===== config.mk =====
export PLATFORM = asap7
export DESIGN_NAME = ctrl_pipe_decoder_flat
export DESIGN_NICKNAME = d
export VERILOG_FILES = /design/src/rtl/ctrl_pipe_decoder_if.sv /design/src/rtl/ctrl_pipe_decoder.sv /design/src/flat_wrapper.sv
export SDC_FILE = /design/constraint.sdc
export NUM_CORES = 1
export LEC_CHECK = 0
export ABC_AREA = 1
export BUFFER_PORTS_ARGS = -buffer_cell BUFx4_ASAP7_75t_R
export CORE_MARGIN = 2
export CORE_UTILIZATION = 53
export CORNER = TC
export CTS_CLUSTER_DIAMETER = 8
export CTS_CLUSTER_SIZE = 20
export DETAILED_ROUTE_END_ITERATION = 10
export GPL_ROUTABILITY_DRIVEN = 0
export PLACE_DENSITY = 0.81
export SETUP_SLACK_MARGIN = 30.0
export SLEW_MARGIN = 40
export SYNTH_ARGS = -nofsm -noshare
export SYNTH_HDL_FRONTEND = slang
export SYNTH_SLANG_ARGS = --single-unit
export TNS_END_PERCENT = 100

===== constraint.sdc =====
# times in ps, capacitances in fF
create_clock -name clk -period 300 [get_ports clk]
set_input_delay 45 -clock clk [delete_from_list [all_inputs] [get_ports clk]]
set_output_delay 45 -clock clk [all_outputs]
set_load 2 [all_outputs]

===== src/rtl/ctrl_pipe_decoder_if.sv =====
// D-stage bus between the decode stage and the control-pipeline decoder.
// Handshake: the decode stage presents an instruction with in_valid; it is consumed on the
// rising edge unless stall, flush or the returned hazard_stall is high in that same cycle.
interface ctrl_pipe_decoder_if #(
    parameter int RD_W = 5
);
    logic            in_valid;
    logic [6:0]      op;
    logic [RD_W-1:0] rd;
    logic [RD_W-1:0] rs1;
    logic [RD_W-1:0] rs2;
    logic            stall;
    logic            flush;
    logic            hazard_stall;

    modport master (
        output in_valid, op, rd, rs1, rs2, stall, flush,
        input  hazard_stall
    );

    modport slave (
        input  in_valid, op, rd, rs1, rs2, stall, flush,
        output hazard_stall
    );
endinterface


===== src/rtl/ctrl_pipe_decoder.sv =====
// Pipelined main decoder: opcode -> control word in E, then carried through STAGES-1
// further registered stages to W, with load-use hazard detection and bubble insertion.
module ctrl_pipe_decoder #(
    parameter int STAGES   = 3,
    parameter int RD_W     = 5,
    parameter bit EN_AUIPC = 1'b1
) (
    input  logic                 clk,
    input  logic                 rst,
    ctrl_pipe_decoder_if.slave   d_if,
    output logic                 e_valid,
    output logic                 e_reg_write,
    output logic                 e_alu_src,
    output logic                 e_alu_a_pc,
    output logic                 e_branch,
    output logic [2:0]           e_imm_src,
    output logic [1:0]           e_mem_write,
    output logic [1:0]           e_result_src,
    output logic [1:0]           e_alu_op,
    output logic [1:0]           e_j,
    output logic                 e_illegal,
    output logic [RD_W-1:0]      e_rd,
    output logic                 w_valid,
    output logic                 w_reg_write,
    output logic [1:0]           w_result_src,
    output logic [RD_W-1:0]      w_rd
);
    localparam logic [6:0] OP_LOAD   = 7'b0000011;
    localparam logic [6:0] OP_STORE  = 7'b0100011;
    localparam logic [6:0] OP_IALU   = 7'b0010011;
    localparam logic [6:0] OP_R      = 7'b0110011;
    localparam logic [6:0] OP_LUI    = 7'b0110111;
    localparam logic [6:0] OP_AUIPC  = 7'b0010111;
    localparam logic [6:0] OP_BRANCH = 7'b1100011;
    localparam logic [6:0] OP_JAL    = 7'b1101111;
    localparam logic [6:0] OP_JALR   = 7'b1100111;

    logic       dec_reg_write, dec_alu_src, dec_alu_a_pc, dec_branch, dec_illegal;
    logic [2:0] dec_imm_src;
    logic [1:0] dec_mem_write, dec_result_src, dec_alu_op, dec_j;
    logic       uses_rs1, uses_rs2;

    always_comb begin
        dec_reg_write  = 1'b0;
        dec_alu_src    = 1'b0;
        dec_alu_a_pc   = 1'b0;
        dec_branch     = 1'b0;
        dec_illegal    = 1'b0;
        dec_imm_src    = 3'b000;
        dec_mem_write  = 2'b00;
        dec_result_src = 2'b00;
        dec_alu_op     = 2'b00;
        dec_j          = 2'b00;
        uses_rs1       = 1'b0;
        uses_rs2       = 1'b0;
        case (d_if.op)
            OP_LOAD: begin
                dec_reg_write  = 1'b1;
                dec_alu_src    = 1'b1;
                dec_mem_write  = 2'b01;
                dec_result_src = 2'b01;
                uses_rs1       = 1'b1;
            end
            OP_STORE: begin
                dec_imm_src   = 3'b001;
                dec_alu_src   = 1'b1;
                dec_mem_write = 2'b10;
                uses_rs1      = 1'b1;
                uses_rs2      = 1'b1;
            end
            OP_IALU: begin
                dec_reg_write = 1'b1;
                dec_alu_src   = 1'b1;
                dec_alu_op    = 2'b10;
                uses_rs1      = 1'b1;
            end
            OP_R: begin
                dec_reg_write = 1'b1;
                dec_alu_op    = 2'b10;
                uses_rs1      = 1'b1;
                uses_rs2      = 1'b1;
            end
            OP_LUI: begin
                dec_reg_write = 1'b1;
                dec_imm_src   = 3'b100;
                dec_alu_src   = 1'b1;
                dec_alu_op    = 2'b11;
            end
            OP_AUIPC: begin
                if (EN_AUIPC) begin
                    dec_reg_write = 1'b1;
                    dec_imm_src   = 3'b100;
                    dec_alu_src   = 1'b1;
                    dec_alu_a_pc  = 1'b1;
                end else begin
                    dec_illegal = 1'b1;
                end
            end
            OP_BRANCH: begin
                dec_imm_src = 3'b010;
                dec_branch  = 1'b1;
                dec_alu_op  = 2'b01;
                uses_rs1    = 1'b1;
                uses_rs2    = 1'b1;
            end
            OP_JAL: begin
                dec_reg_write  = 1'b1;
                dec_imm_src    = 3'b011;
                dec_result_src = 2'b10;
                dec_j          = 2'b01;
            end
            OP_JALR: begin
                dec_reg_write  = 1'b1;
                dec_alu_src    = 1'b1;
                dec_result_src = 2'b10;
                dec_j          = 2'b10;
                uses_rs1       = 1'b1;
            end
            default: dec_illegal = 1'b1;
        endcase
    end

    // Stage-0 (E) registers
    logic            e_valid_q, e_reg_write_q, e_alu_src_q, e_alu_a_pc_q, e_branch_q, e_illegal_q;
    logic [2:0]      e_imm_src_q;
    logic [1:0]      e_mem_write_q, e_result_src_q, e_alu_op_q, e_j_q;
    logic [RD_W-1:0] e_rd_q;

    logic            e_valid_d, e_reg_write_d, e_alu_src_d, e_alu_a_pc_d, e_branch_d, e_illegal_d;
    logic [2:0]      e_imm_src_d;
    logic [1:0]      e_mem_write_d, e_result_src_d, e_alu_op_d, e_j_d;
    logic [RD_W-1:0] e_rd_d;

    logic e_is_load, hazard, accept;

    // A load in E whose rd is read by the D instruction cannot be forwarded in time.
    assign e_is_load = e_valid_q & (e_result_src_q == 2'b01) & (e_rd_q != '0);
    assign hazard    = d_if.in_valid & e_is_load &
                       ((uses_rs1 & (d_if.rs1 == e_rd_q)) | (uses_rs2 & (d_if.rs2 == e_rd_q)));
    assign d_if.hazard_stall = hazard;

    assign accept = d_if.in_valid & ~d_if.flush & ~d_if.stall & ~hazard;

    always_comb begin
        e_valid_d      = accept & ~dec_illegal;
        e_illegal_d    = accept & dec_illegal;
        e_reg_write_d  = accept & dec_reg_write;
        e_alu_src_d    = accept & dec_alu_src;
        e_alu_a_pc_d   = accept & dec_alu_a_pc;
        e_branch_d     = accept & dec_branch;
        e_imm_src_d    = accept ? dec_imm_src    : 3'b000;
        e_mem_write_d  = accept ? dec_mem_write  : 2'b00;
        e_result_src_d = accept ? dec_result_src : 2'b00;
        e_alu_op_d     = accept ? dec_alu_op     : 2'b00;
        e_j_d          = accept ? dec_j          : 2'b00;
        e_rd_d         = (accept & dec_reg_write) ? d_if.rd : '0;
    end

    always_ff @(posedge clk) begin
        if (rst) begin
            e_valid_q      <= 1'b0;
            e_reg_write_q  <= 1'b0;
            e_alu_src_q    <= 1'b0;
            e_alu_a_pc_q   <= 1'b0;
            e_branch_q     <= 1'b0;
            e_illegal_q    <= 1'b0;
            e_imm_src_q    <= 3'b000;
            e_mem_write_q  <= 2'b00;
            e_result_src_q <= 2'b00;
            e_alu_op_q     <= 2'b00;
            e_j_q          <= 2'b00;
            e_rd_q         <= '0;
        end else begin
            e_valid_q      <= e_valid_d;
            e_reg_write_q  <= e_reg_write_d;
            e_alu_src_q    <= e_alu_src_d;
            e_alu_a_pc_q   <= e_alu_a_pc_d;
            e_branch_q     <= e_branch_d;
            e_illegal_q    <= e_illegal_d;
            e_imm_src_q    <= e_imm_src_d;
            e_mem_write_q  <= e_mem_write_d;
            e_result_src_q <= e_result_src_d;
            e_alu_op_q     <= e_alu_op_d;
            e_j_q          <= e_j_d;
            e_rd_q         <= e_rd_d;
        end
    end

    // Later stages shift every cycle; a stall only ever injects bubbles at E.
    logic [STAGES-1:1] p_valid_q, p_reg_write_q;
    logic [1:0]        p_result_src_q [STAGES-1:1];
    logic [RD_W-1:0]   p_rd_q         [STAGES-1:1];

    always_ff @(posedge clk) begin
        if (rst) begin
            p_valid_q     <= '0;
            p_reg_write_q <= '0;
            for (int k = 1; k < STAGES; k++) begin
                p_result_src_q[k] <= 2'b00;
                p_rd_q[k]         <= '0;
            end
        end else begin
            p_valid_q[1]      <= e_valid_q;
            p_reg_write_q[1]  <= e_reg_write_q;
            p_result_src_q[1] <= e_result_src_q;
            p_rd_q[1]         <= e_rd_q;
            for (int k = 2; k < STAGES; k++) begin
                p_valid_q[k]      <= p_valid_q[k-1];
                p_reg_write_q[k]  <= p_reg_write_q[k-1];
                p_result_src_q[k] <= p_result_src_q[k-1];
                p_rd_q[k]         <= p_rd_q[k-1];
            end
        end
    end

    assign e_valid      = e_valid_q;
    assign e_reg_write  = e_reg_write_q;
    assign e_alu_src    = e_alu_src_q;
    assign e_alu_a_pc   = e_alu_a_pc_q;
    assign e_branch     = e_branch_q;
    assign e_imm_src    = e_imm_src_q;
    assign e_mem_write  = e_mem_write_q;
    assign e_result_src = e_result_src_q;
    assign e_alu_op     = e_alu_op_q;
    assign e_j          = e_j_q;
    assign e_illegal    = e_illegal_q;
    assign e_rd         = e_rd_q;

    assign w_valid      = p_valid_q[STAGES-1];
    assign w_reg_write  = p_reg_write_q[STAGES-1];
    assign w_result_src = p_result_src_q[STAGES-1];
    assign w_rd         = p_rd_q[STAGES-1];
endmodule


===== src/flat_wrapper.sv =====
// flat-port wrapper written by rule: the top's interface ports become plain ports
module ctrl_pipe_decoder_flat 
#(
    parameter int STAGES   = 3,
    parameter int RD_W     = 5,
    parameter bit EN_AUIPC = 1'b1
)
  (clk, rst, e_valid, e_reg_write, e_alu_src, e_alu_a_pc, e_branch, e_imm_src, e_mem_write, e_result_src, e_alu_op, e_j, e_illegal, e_rd, w_valid, w_reg_write, w_result_src, w_rd, d_if_in_valid, d_if_op, d_if_rd, d_if_rs1, d_if_rs2, d_if_stall, d_if_flush, d_if_hazard_stall);
  ctrl_pipe_decoder_if #(.RD_W(RD_W)) d_if_i ();
  input  logic clk;
  input  logic rst;
  output logic e_valid;
  output logic e_reg_write;
  output logic e_alu_src;
  output logic e_alu_a_pc;
  output logic e_branch;
  output logic [2:0] e_imm_src;
  output logic [1:0] e_mem_write;
  output logic [1:0] e_result_src;
  output logic [1:0] e_alu_op;
  output logic [1:0] e_j;
  output logic e_illegal;
  output logic [RD_W-1:0] e_rd;
  output logic w_valid;
  output logic w_reg_write;
  output logic [1:0] w_result_src;
  output logic [RD_W-1:0] w_rd;
  input wire logic [$bits(d_if_i.in_valid)-1:0] d_if_in_valid;
  input wire logic [$bits(d_if_i.op)-1:0] d_if_op;
  input wire logic [$bits(d_if_i.rd)-1:0] d_if_rd;
  input wire logic [$bits(d_if_i.rs1)-1:0] d_if_rs1;
  input wire logic [$bits(d_if_i.rs2)-1:0] d_if_rs2;
  input wire logic [$bits(d_if_i.stall)-1:0] d_if_stall;
  input wire logic [$bits(d_if_i.flush)-1:0] d_if_flush;
  output wire logic [$bits(d_if_i.hazard_stall)-1:0] d_if_hazard_stall;
  assign d_if_i.in_valid = d_if_in_valid;
  assign d_if_i.op = d_if_op;
  assign d_if_i.rd = d_if_rd;
  assign d_if_i.rs1 = d_if_rs1;
  assign d_if_i.rs2 = d_if_rs2;
  assign d_if_i.stall = d_if_stall;
  assign d_if_i.flush = d_if_flush;
  assign d_if_hazard_stall = d_if_i.hazard_stall;
  ctrl_pipe_decoder #(.STAGES(STAGES), .RD_W(RD_W), .EN_AUIPC(EN_AUIPC)) u_core (.clk(clk), .rst(rst), .d_if(d_if_i), .e_valid(e_valid), .e_reg_write(e_reg_write), .e_alu_src(e_alu_src), .e_alu_a_pc(e_alu_a_pc), .e_branch(e_branch), .e_imm_src(e_imm_src), .e_mem_write(e_mem_write), .e_result_src(e_result_src), .e_alu_op(e_alu_op), .e_j(e_j), .e_illegal(e_illegal), .e_rd(e_rd), .w_valid(w_valid), .w_reg_write(w_reg_write), .w_result_src(w_result_src), .w_rd(w_rd));
endmodule

## Word level (Yosys, flattened, before mapping)

Memories as Yosys holds them, arrays and structs flattened.
Cells that the tools add are included.

| word-level totals | value |
|---|---|
| bits in registers | 26 |
| latch bits | 0 |
| memory bits (writable) | 14 |
| memory bits (read-only) | 0 |
| input bits | 27 |
| output and inout port bits | 32 |
| word-level logic and storage cells | 83 |
| memories | 2 |

Memories:

| name | depth | width | read ports | clocked after memory_dff | write ports | RTL line | RTL |
|---|---|---|---|---|---|---|---|
| u_core.p_rd_q | 2 | 5 | 2 | 0 | 2 | ctrl_pipe_decoder.sv:192 | `logic [RD_W-1:0] p_rd_q [STAGES-1:1];` |
| u_core.p_result_src_q | 2 | 2 | 2 | 0 | 2 | ctrl_pipe_decoder.sv:191 | `logic [1:0] p_result_src_q [STAGES-1:1];` |

| cells by class | value |
|---|---|
| add/sub/neg operators | 0 |
| $mul | 0 |
| div/mod/pow operators | 0 |
| $lt $le $gt $ge | 0 |
| eq/ne operators | 12 |
| shifts and indexed selects | 0 |
| muxes and demuxes | 19 |
| bitwise gates (word level) | 25 |
| reduce and logical (&&, ||, !) cells | 11 |

Operators by type and width:

| kind | number |
|---|---|
| == test 7 x 6 -> 1 bit, second input constant | 3 |
| == test 7 bit, second input constant | 3 |
| AND 1 bit | 15 |
| == test 7 x 5 -> 1 bit, second input constant | 2 |
| one-hot mux 2 bit (2 select lines) | 3 |
| one-hot mux 3 bit (4 select lines) | 1 |
| OR reduction 6 bit | 2 |
| == test 5 bit | 2 |
| two-way mux 1 bit | 10 |
| two-way mux 5 bit | 2 |
| OR reduction 2 bit | 5 |
| OR reduction 9 bit | 1 |
| == test 7 x 2 -> 1 bit, second input constant | 1 |
| OR reduction 7 bit | 1 |
| one-hot mux 2 bit (3 select lines) | 1 |
| NOT 1 bit | 5 |
| bitwise OR 1 bit | 5 |
| nonzero test 5 bit | 1 |
| two-way mux 2 bit | 2 |
| OR reduction 3 bit | 1 |
| == test 2 x 1 -> 1 bit, second input constant | 1 |

## Logic depth before layout (Yosys ltp)

Gate-level depths: netlist (run 1).

| logic depth | value |
|---|---|
| depth in word-level cells | 11 |
| mapped depth | 9 |
| mapped depth without buffers | 9 |

## Least setup slack after synthesis (run 1)

Ideal clock, no wire load.

| timing | value |
|---|---|
| path type | register to register |
| start point | register u_core.e_rd_q[3], in the netlist u_core.e_rd[3] |
| end point | register u_core.e_imm_src_q[1], in the netlist u_core.e_imm_src[1] |
| arrival time | 227.2 ps |
| data required time | 278.8 ps |
| slack | 51.7 ps |
| cell stages (with the launch flop) | 8 |
| cell sequence | DFFHQNx1 -> XOR2x2 -> NAND3x1 -> NOR2x1 -> AOI21x1 -> OAI21x1 -> BUFx12f -> AOI21x1 |

| on the way | value |
|---|---|
| word-level cells in the longest chain between the ends | 8 |

RTL lines:

| item | RTL line | RTL |
|---|---|---|
| from (decl) | ctrl_pipe_decoder.sv:127 | `logic [RD_W-1:0] e_rd_q;` |
| from (signal assigned) | ctrl_pipe_decoder.sv:185 | `e_rd_q <= e_rd_d;` |
| == test 5 bit / nonzero test 5 bit (equally long branches) | ctrl_pipe_decoder.sv:139, ctrl_pipe_decoder.sv:137 |  |
| AND 1 bit, on equally long branches | ctrl_pipe_decoder.sv:139, ctrl_pipe_decoder.sv:137 |  |
| bitwise OR 1 bit / AND 1 bit (equally long branches) | ctrl_pipe_decoder.sv:139, ctrl_pipe_decoder.sv:138 |  |
| AND 1 bit (*) | ctrl_pipe_decoder.sv:138 | `assign hazard = d_if.in_valid & e_is_load &` |
| NOT 1 bit (*) | ctrl_pipe_decoder.sv:142 | `assign accept = d_if.in_valid & ~d_if.flush & ~d_if.stall & ~hazard;` |
| AND 1 bit (*) | ctrl_pipe_decoder.sv:142 |  |
| NOT 1 bit (no source line) (*) | n/a |  |
| OR reduction 2 bit (no source line) (*) | n/a |  |
| to (signal assigned) | ctrl_pipe_decoder.sv:180 | `e_imm_src_q <= e_imm_src_d;` |
| to (decl) | ctrl_pipe_decoder.sv:125 | `logic [2:0] e_imm_src_q;` |

Mark *: on every way between the ends. The rest lies on a longest branch, timed or not.
A chain may end at the register's enable or synchronous reset.

## Worst setup path after layout (run 1)

| timing | value |
|---|---|
| start point | register u_core.e_rd_q[2], in the netlist u_core.e_rd[2] |
| end point | output port d_if_hazard_stall |

| on the way | value |
|---|---|
| word-level cells in the longest chain between the ends | 4 |

RTL lines:

| item | RTL line | RTL |
|---|---|---|
| == test 5 bit / nonzero test 5 bit (equally long branches) | ctrl_pipe_decoder.sv:139, ctrl_pipe_decoder.sv:137 |  |
| AND 1 bit, on equally long branches | ctrl_pipe_decoder.sv:139, ctrl_pipe_decoder.sv:137 |  |
| bitwise OR 1 bit / AND 1 bit (equally long branches) | ctrl_pipe_decoder.sv:139, ctrl_pipe_decoder.sv:138 |  |
| AND 1 bit (*) | ctrl_pipe_decoder.sv:138 |  |
| to (decl) | flat_wrapper.sv:35 | `output wire logic [$bits(d_if_i.hazard_stall)-1:0] d_if_hazard_stall;` |

Marks and branches as above.

==> run summary, run 1 <==
Core Area = 47.4 sq um
Layout Nets = 291
Worst hold-check path type = input port to flop
Syn Nets = 219
Multi-input gate area = 12.2 sq um
Global-route wire length before repair = 748 um
Synth Area per Inst = 0.139 sq um
Clk sinks = 40
CTS tree = done
Input/output buffers = 58
R2r startpoint = u_core.e_rd[2]$_SDFF_PP0_
ANT nets after route = 0
Arrival time at the worst endpoint = 253 ps
Worst EP required = 255 ps
Io pins = 59
CP Buf/Inv Count = 1
Die X = 11.1 um
Root Driver = BUFx2
CP max FO = 5
Post-Synthesis Cell Area = 26.7 sq um
Post-synthesis sequential area ratio = 43.8%
Crit-path cells = XOR2x2, NAND2x1, NOR3x1, AOI21x1, NOR2x1, BUFx4f
M2 usage = 8.65%
Most numerous cell in the Yosys netlist = INVx1
Peak VDD IR = 0.00192 V
Core Rows = 25
Vias = 1605
Setup violators final = 0
Finished Cell Area = 35.3 sq um
Least-Margin Pin Slew = 70.8 ps
DRC errors left = 0
GRT Max-Usage Layer = M3
Clock transition at path regs = 36 ps
WHS = 8.78 ps
Grt total ovfl = 0
Setup Crit Path Kind = flop to output port
M3 GRT Util = 8.82%
Post-synth cell types = 25
Critical path's slowest cell = DFFHQNx1
Top post-synthesis cells by count = INVx1 (45), DFFHQNx1 (40), NOR2x1 (32)
DR pass1 iterations = 3
Die Ht = 11.1 um
Dpl hpwl = 385 um
Via density per instance = 5.10
Yosys top cell by area = DFFHQNx1
M4 Track Usage GR = 2.45%
Routed len/inst = 1.44 um
CTS hold repair buffers = 0
Fin crit period = 298 ps
Pleak = 34.0 nW
Clock latency on the worst-skew pair = 53 ps
Post-Syn Instances = 192
Area Overhead vs Synth = 32.6%
Fmax = 3360 MHz
Final hold viol count = 0
Rel. slew slack = 77.9%
FILL cells = 238
Synth top area cells = DFFHQNx1 (44%), NOR2x1 (11%), INVx1 (7.4%)
Diode count = 0
Register bit count reported by yosys = 40
Die ar. = 123 sq um
Worst setup path start = u_core.e_rd[2]$_SDFF_PP0_
Largest net degree at the start of global routing = 20
Reg area = 11.7 sq um
Crit path max-delay family = flip-flops
Status = completed
Hold_sp = d_if_op[5]
Synth warn = 1
RSZ-0062 raised after global routing = yes
Layout cell share with drive strength beyond 1 = 43.0%
Tcrit/Tclk final = 99.2%
Pins Over Slew Limit = 0
Post-Route WL = 455 um
Clk buf depth = 2
Synth top area share = 43.8%
Asr flop ratio synth = 0%
Cell Pwr Density = 7330 nW/um^2
Crit start category = flop
Total GRT Usage = 4.77%
Ys flop type = DFFHQNx1
Placed inst area = 33.4 sq um
Initial DRC count = 13
Max incr delay on CP = 75 ps
CTS buffer count = 5
Max_cap viols = 0
Clock skew = 4.77 ps
Htree depth = 2
Starting density of the core = 56.2%
CP endpoint kind = output port
Vias in the first global route = 1610
==> layout by cell type (no fill, tap or decap), types with 2 or more instances in the layout <==
| cell type | n |
|---|---|
| INVx1 | 45 |
| BUFx6f | 3 |
| AND2x2 | 6 |
| INVx3 | 4 |
| NAND2x2 | 5 |
| NAND2x1 | 8 |
| BUFx3 | 8 |
| OR3x1 | 2 |
| NOR3x1 | 11 |
| XOR2x2 | 9 |
| DFFHQNx1 | 40 |
| BUFx2 | 5 |
| NOR2x1 | 31 |
| NOR3x2 | 4 |
| OR4x1 | 3 |
| AND3x1 | 3 |
| OAI21x1 | 2 |
| NOR2x2 | 6 |
| BUFx4 | 57 |
| INVx2 | 2 |
| AOI21x1 | 4 |
==> power by group <==
group           total, W  internal [W]  switching (W)
Clock          0.0000725     0.0000212      0.0000513
Sequential      0.000157      0.000157    0.000000157
Combinational  0.0000296     0.0000150      0.0000146
Total           0.000259      0.000193      0.0000660
==> path summary, 6_finish.rpt <==
check,to,slack (ps),cells after the start
hold / removal,u_core.e_alu_a_pc$_SDFF_PP0_,9,2
setup / recovery,d_if_hazard_stall,2,6
setup reg to reg,u_core.e_alu_src$_SDFF_PP0_,19,9
hold reg to reg,u_core.p_result_src_q[2][1]$_SDFF_PP0_,42,1
==> repair_timing <==
item                                    CTS  global route
hold endpoints to repair                  0             0
cloned                                    0             1
endpoints found under the setup margin    1             8
gates resized for setup                   1             9
setup buffers                             8             1
pin swaps                                10             7
==> metrics by stage <==
step           instances  total power [W]  worst slack [ps]  util [%]  TNS, ps
2_1_floorplan        192         0.000182              51.7         -        0
3_3_place_gp         297         0.000193              28.8      70.6        0
3_5_place_dp         297         0.000193              26.8      70.6        0
4_1_cts              313         0.000259              2.80      73.3        0
5_1_grt              315         0.000267             -11.9      74.6    -11.9
6_report             315         0.000259              2.39      74.6        0
==> kinds of logic after synthesis <==
| logic type | share of synthesized area [%] |
|---|---|
| AOI/OAI and AO/OA | 3.28 |
| xor gates and xnor gates | 6.02 |
| buffers and inverters | 11.2 |
| DFF | 43.8 |
| and+or+nand+nor | 35.8 |
==> registers in the layout, summed over array words and instances, names as in the netlist <==
name,flops
u_core.e_alu_a_pc,1
u_core.e_alu_op,2
u_core.e_alu_src,1
u_core.e_branch,1
u_core.e_illegal,1
u_core.e_imm_src,3
u_core.e_j,2
u_core.e_mem_write,2
u_core.e_rd,5
u_core.e_reg_write,1
u_core.e_result_src,2
u_core.e_valid,1
u_core.p_rd_q,10
u_core.p_reg_write_q,2
u_core.p_result_src_q,4
u_core.p_valid_q,2
==> layout make-up <==
class                   instances  share of cell area [%]
multi-input cells              99                    34.5
flip-flops and latches         40                    33.0
repair buffers                 70                    20.6
inverters                      48                    6.11
well taps                      50                    4.13
clock buffers                   5                    1.03
clock inverters                 3                   0.619
==> metal layers <==
metal / up-vias / wire length, um
M7: - / 0
M6: 0 / 0
M5: 0 / 51
M4: 46 / 41
M3: 73 / 202
M2: 787 / 159
M1: 699 / -
Note: power is estimated with default switching activity, not from simulation.
==> run 2: changes to the inputs <==
- HOLD_SLACK_MARGIN: unset -> 12.0
==> run 2 against run 1 <==
Global-route usage hardly changed. Worst setup slack got worse by 0.86 ps. Hold slack better by 8.1 ps. First-iteration DRC count up 120%. Clock-buffer cell count unchanged. Combinational power grew 4%. Register-to-register slack barely moved. Core utilization increased by 0.92 points. Critical endpoint unchanged.
==> run summary, run 2 (same netlist as run 1, synthesis figures left out) <==
Die X = 11.1 um
Multi-input gate area = 12.2 sq um
Clock latency on the worst-skew pair = 53 ps
CTS tree = done
Area Overhead vs Synth = 34.2%
Pleak = 34.4 nW
Die ar. = 123 sq um
Die Ht = 11.1 um
Post-Route WL = 458 um
Least-Margin Pin Slew = 70.9 ps
Design Power = 0.000260 W
Layout cell share with drive strength beyond 1 = 44.3%
Input/output buffers = 58
Global-route wire length before repair = 750 um
Crit start category = flop
Pins Over Slew Limit = 0
Reg area = 11.7 sq um
Worst hold-check path type = input port to flop
Clk sinks = 40
Final hold viol count = 0
Hold Path Depth = 3
Starting density of the core = 56.2%
RSZ-0062 raised after global routing = yes
Initial DRC count = 28
CTS buffer count = 5
Reg2reg end = u_core.e_alu_src$_SDFF_PP0_
Top reg by flops = u_core.p_rd_q
Via density per instance = 5.07
Worst EP required = 255 ps
Fmax = 3350 MHz
ANT nets after route = 0
Largest net degree at the start of global routing = 20
R2r startpoint = u_core.e_rd[2]$_SDFF_PP0_
Finished Layout Cells = 321
Arrival time at the worst endpoint = 253 ps
CP max FO = 5
WHS = 16.9 ps
Clk buf depth = 2
Root Driver = BUFx2
FILL cells = 232
Most frequent cells in the layout = BUFx4 (57), INVx1 (45), DFFHQNx1 (40), NOR2x1 (31)
Vias = 1629
Cell Pwr Density = 7280 nW/um^2
R2r setup slk = 19 ps
Finished Cell Area = 35.8 sq um
Placed Cells = 297
Max FFs per register = 10
Clock skew = 4.97 ps
Core Rows = 25
Peak VDD IR = 0.00192 V
Io pins = 59
Setup violators final = 0
Grt total ovfl = 0
Vias in the first global route = 1617
DRC errors left = 0
Status = completed
Htree depth = 2
Layout Nets = 297
DR pass1 iterations = 3
Clock transition at path regs = 36 ps
Reg2reg path depth = 9
Max_cap viols = 0
Routed len/inst = 1.43 um
Rel. slew slack = 77.9%
Total GRT Usage = 4.78%
Worst setup path start = u_core.e_rd[2]$_SDFF_PP0_
Fin crit period = 298 ps
Tcrit/Tclk final = 99.5%
Crit path capture = d_if_hazard_stall
Core Area = 47.4 sq um
Dpl hpwl = 385 um
Placed inst area = 33.4 sq um
Diode count = 0
CP endpoint kind = output port
Commonest non-fill, non-tap cell in the layout = BUFx4
Setup Crit Path Kind = flop to output port
## run 2: cell types whose count changed in the layout (fill, tap and decap cells not counted)
cell / delta
BUFx2: +6
## run 2: cell type report
cell class,count,area share (%)
tap,50,4.07
sequential,40,32.6
multi-input combinational,99,34.1
timing repair buffer,76,21.6
inverter,48,6.03
clock inverter,3,0.611
clock buffer,5,1.02
## run 2: stage by stage
step	worst slack, ps	TNS, ps	util [%]
global route	-11.8	-11.8	75.5
global placement	28.8	0	70.6
finish	1.53	0	75.5
floorplan	51.7	0	-
CTS	2.80	0	73.5
detailed placement	26.8	0	70.6
## run 2: worst min-delay path by stage
| stage | from | endpoint | slack [ps] |
|---|---|---|---|
| floorplan | d_if_op[5] | u_core.e_alu_a_pc$_SDFF_PP0_ | 44 |
| CTS | d_if_op[4] | u_core.e_result_src[0]$_SDFF_PP0_ | 13 |
| global placement | u_core.p_rd_q[1][4]$_SDFF_PP0_ | u_core.p_rd_q[2][4]$_SDFF_PP0_ | 49 |
| finish | d_if_rd[2] | u_core.e_rd[2]$_SDFF_PP0_ | 17 |
| detailed placement | u_core.p_result_src_q[1][1]$_SDFF_PP0_ | u_core.p_result_src_q[2][1]$_SDFF_PP0_ | 49 |
| global route | d_if_rd[2] | u_core.e_rd[2]$_SDFF_PP0_ | 13 |
## run 2: repair_timing
item | CTS | global route
gates resized for setup | 1 | 9
hold buffers | 1 | 5
pin swaps | 10 | 7
setup buffers | 8 | 1
cloned | 0 | 1
hold endpoints to repair | 1 | 6
endpoints found under the setup margin | 1 | 8
## run 2: routing by layer
layer	global-route usage (%)	wire [um]
M4	2.48	42
M3	8.89	203
M6	0	0
M5	3.65	51
M7	0	0
M2	8.59	160
## run 2: where the power goes
group	internal (W)	switching (W)
Sequential	0.000157	0.000000158
Clock	0.0000212	0.0000514
Combinational	0.0000160	0.0000148
Total	0.000194	0.0000665
## run 2: critical path: stages (launching register included)
cell	delay [ps]
DFFHQNx1	75
XOR2x2	39
NAND2x1	14
NOR3x1	15
AOI21x1	18
NOR2x1	17
BUFx4f	21
==> run 3: changes to the inputs <==
- ABC_AREA: 1 -> unset
- CORE_UTILIZATION: 53 -> 51
- PLACE_DENSITY: 0.81 -> unset
- PLACE_DENSITY_LB_ADDON: unset -> 0.15
==> run 3 against run 2 <==
The flow now finishes with violations (setup timing). Final cell count fell by 6.2%. Synthesized cell count fell by 8.9%. Power rose by 15%. Core utilization rose by 5.1 points. Sequential cell count did not move. Global-route usage rose by 0.68 points. Non-clock buffer count rose by 1. Worst setup slack got worse by 40 ps. Sequential power barely moved. First-iteration DRC count rose by 71%. Critical endpoint unchanged.
==> run summary, run 3 <==
Via density per instance = 6.06
Worst setup path start = u_core.e_rd[0]$_SDFF_PP0_
Core Area = 43.4 sq um
Failing checks = setup timing
Syn Nets = 202
Clock latency on the worst-skew pair = 56 ps
Status = finished, violations left
Largest net degree at the start of global routing = 19
Reg area = 11.7 sq um
Xor/xnor share of the synthesized area = 7.49%
Top post-synthesis cells by count = INVx1 (42), DFFHQNx1 (40), NOR2x1 (19)
Pins Over Slew Limit = 0
Crit start category = flop
Layout Nets = 279
Register bit count reported by yosys = 40
Fmax = 2960 MHz
Clock skew = 6.31 ps
Fin crit period = 338 ps
Synth warn = 1
Synth top area share = 49.5%
Sequential Power Share = 52.3%
Commonest non-fill, non-tap cell in the layout = BUFx4
R2r startpoint = u_core.e_rd[0]$_SDFF_PP0_
CTS tree = done
Least-Margin Pin Slew = 79.3 ps
Vias = 1825
Sw frac = 24.3%
Diode count = 0
Tcrit/Tclk final = 113%
Input/output buffers = 58
Post-synthesis sequential area ratio = 49.5%
Max_cap viols = 0
RSZ-0062 raised after global routing = yes
WHS = 15.3 ps
Top reg by flops = u_core.p_rd_q
Post-Synthesis Cell Area = 23.6 sq um
Htree depth = 2
Post-Route WL = 612 um
Max FFs per register = 10
Setup violators final = 8
Multi-input gate area = 10.9 sq um
Routed M3 length = 326 um
Combinational share of power = 10.6%
CP endpoint kind = output port
Setup Crit Path Kind = flop to output port
Yosys top cell by area = DFFHQNx1
Die X = 10.8 um
R2r setup slk = -4 ps
Dpl hpwl = 421 um
CTS buffer count = 5
DR pass1 iterations = 2
Post-synth cell types = 24
DRT M2 WL = 195 um
Reg2reg end = u_core.e_alu_src$_SDFF_PP0_
Initial DRC count = 48
Post-Syn Instances = 175
Vias in the first global route = 1672
Adder-cell share of the synthesized area = 0%
P_int = 0.000227 W
Area fraction in compound gates after synthesis = 5.75%
Peak VDD IR = 0.00320 V
Arrival time at the worst endpoint = 293 ps
Routed len/inst = 2.03 um
Asr flop ratio synth = 0%
Pleak = 35.9 nW
Clock transition at path regs = 42 ps
Synthesized-area fraction occupied by and/or/nand/nor cells = 26.3%
Clk pwr share = 37.2%
Starting density of the core = 54.3%
Worst setup margin = -38.0 ps
FILL cells = 196
Total GRT Usage = 5.46%
Routed wl M4 = 49 um
Reg2reg path depth = 7
Grt total ovfl = 0
Crit path capture = d_if_hazard_stall
Io pins = 59
Final hold viol count = 0
Ys flop type = DFFHQNx1
Root Driver = BUFx2
Most numerous cell in the Yosys netlist = INVx1
Layout cell share with drive strength beyond 1 = 51.0%
Core Rows = 24
Worst hold-check path type = input port to flop
Clk buf depth = 2
Global-route wire length before repair = 790 um
Synth top area cells = DFFHQNx1 (50%), INVx1 (7.8%), NOR2x1 (7.1%)
Main combinational cell family by area after synthesis = simple AND/OR/NAND/NOR gates
CP max FO = 5
Synth Area per Inst = 0.135 sq um
Clk sinks = 40
Net switching power = 0.0000728 W
Cell Pwr Density = 8570 nW/um^2
Final cell utilization of the core = 80.6%
ANT nets after route = 0
Die Ht = 10.8 um
DRC errors left = 0
Worst EP required = 255 ps
Rel. slew slack = 75.2%
Die ar. = 117 sq um
Area Overhead vs Synth = 48.5%
Most frequent cells in the layout = BUFx4 (57), INVx1 (41), DFFHQNx1 (40), NOR2x1 (19), BUFx2 (10)
==> run 3: cell count changes in the layout (fill, tap and decap cells not counted), moves of 5 or more <==
| cell | before | now |
|---|---|---|
| NOR2x2 | 6 | 1 |
| NAND2x1 | 8 | 2 |
| NOR3x1 | 11 | 0 |
| AND5x2 | 0 | 9 |
| NAND2x2 | 5 | 0 |
| NOR2x1 | 31 | 19 |
| AND4x2 | 0 | 8 |
| XNOR2x2 | 1 | 6 |
==> run 3: worst min-delay path by stage <==
stage / start / end / slack [ps] / cells past startpoint
global route: d_if_op[2] / u_core.e_result_src[1]$_SDFF_PP0_ / 12 / 2
global placement: u_core.p_reg_write_q[1]$_SDFF_PP0_ / u_core.p_reg_write_q[2]$_SDFF_PP0_ / 49 / 1
finish: d_if_op[2] / u_core.e_result_src[1]$_SDFF_PP0_ / 15 / 2
floorplan: d_if_op[3] / u_core.e_j[0]$_SDFF_PP0_ / 48 / 1
CTS: d_if_rd[3] / u_core.e_rd[3]$_SDFF_PP0_ / 13 / 2
detailed placement: u_core.p_rd_q[1][2]$_SDFF_PP0_ / u_core.p_rd_q[2][2]$_SDFF_PP0_ / 50 / 1
==> run 3: area by class of cell <==
cell class	instances	share of cell area, %
Tap cell	48	4.00
Multi-Input combinational cell	85	31.3
Clock buffer	6	2.29
Clock inverter	2	0.542
Inverter	43	5.46
Timing Repair Buffer	77	23.1
Sequential cell	40	33.3
==> run 3: worst max-delay path, cell delays in order, from the launching register on <==
cell	delay [ps]
DFFHQNx1	78
XNOR2x2	42
OR5x1	49
AO221x2	39
INVx2	11
BUFx6f	17
==> run 3: power groups by stage <==
stage / sequential, W / clock [W] / combinational (W)
after floorplan: 0.000164 / 0 / 0.0000158
after global placement: 0.000164 / 0 / 0.0000277
after detailed placement: 0.000164 / 0 / 0.0000282
after CTS: 0.000157 / 0.000111 / 0.0000292
after global routing: 0.000157 / 0.000117 / 0.0000324
final: 0.000157 / 0.000112 / 0.0000317
==> run 3: layer usage <==
metal  global-route usage (%)  vias up  share of wire [%]
M1                          -      722                  -
M2                       9.89      943                 32
M5                       2.51        0                6.5
M7                          0        -                  0
M4                       2.72       40                8.0
M3                       11.4      120                 53
M6                          0        0                  0
==> run 3: kinds of logic (layout without fill, tap and decap cells) <==
| family | Yosys count | count (layout) |
|---|---|---|
| buffers and inverters | 50 | 128 |
| XOR/XNOR | 11 | 11 |
| AND/OR/NAND/NOR | 62 | 62 |
| flip-flops | 40 | 40 |
| AO/OA/AOI/OAI | 12 | 12 |
==> run 3: timing repair <==
action                                  CTS  global route
hold buffers                              4             1
gates cloned                              0             1
resized for setup                         6            15
hold endpoints to repair                  4             1
pin swaps                                 6            16
endpoints found under the setup margin    2            17
setup buffers                             4             4
==> run 3: per-stage QoR <==
step	worst slack [ps]	power (W)	cells	instance area [sq um]	setup TNS [ps]
2_1_floorplan	31.2	0.000180	175	23.6	0
3_3_place_gp	22.6	0.000192	279	30.6	0
3_5_place_dp	21.8	0.000192	279	30.6	0
4_1_cts	-33.2	0.000297	295	32.4	-33.2
5_1_grt	-46.1	0.000306	301	35.0	-77.1
6_report	-38.0	0.000300	301	35.0	-52.1
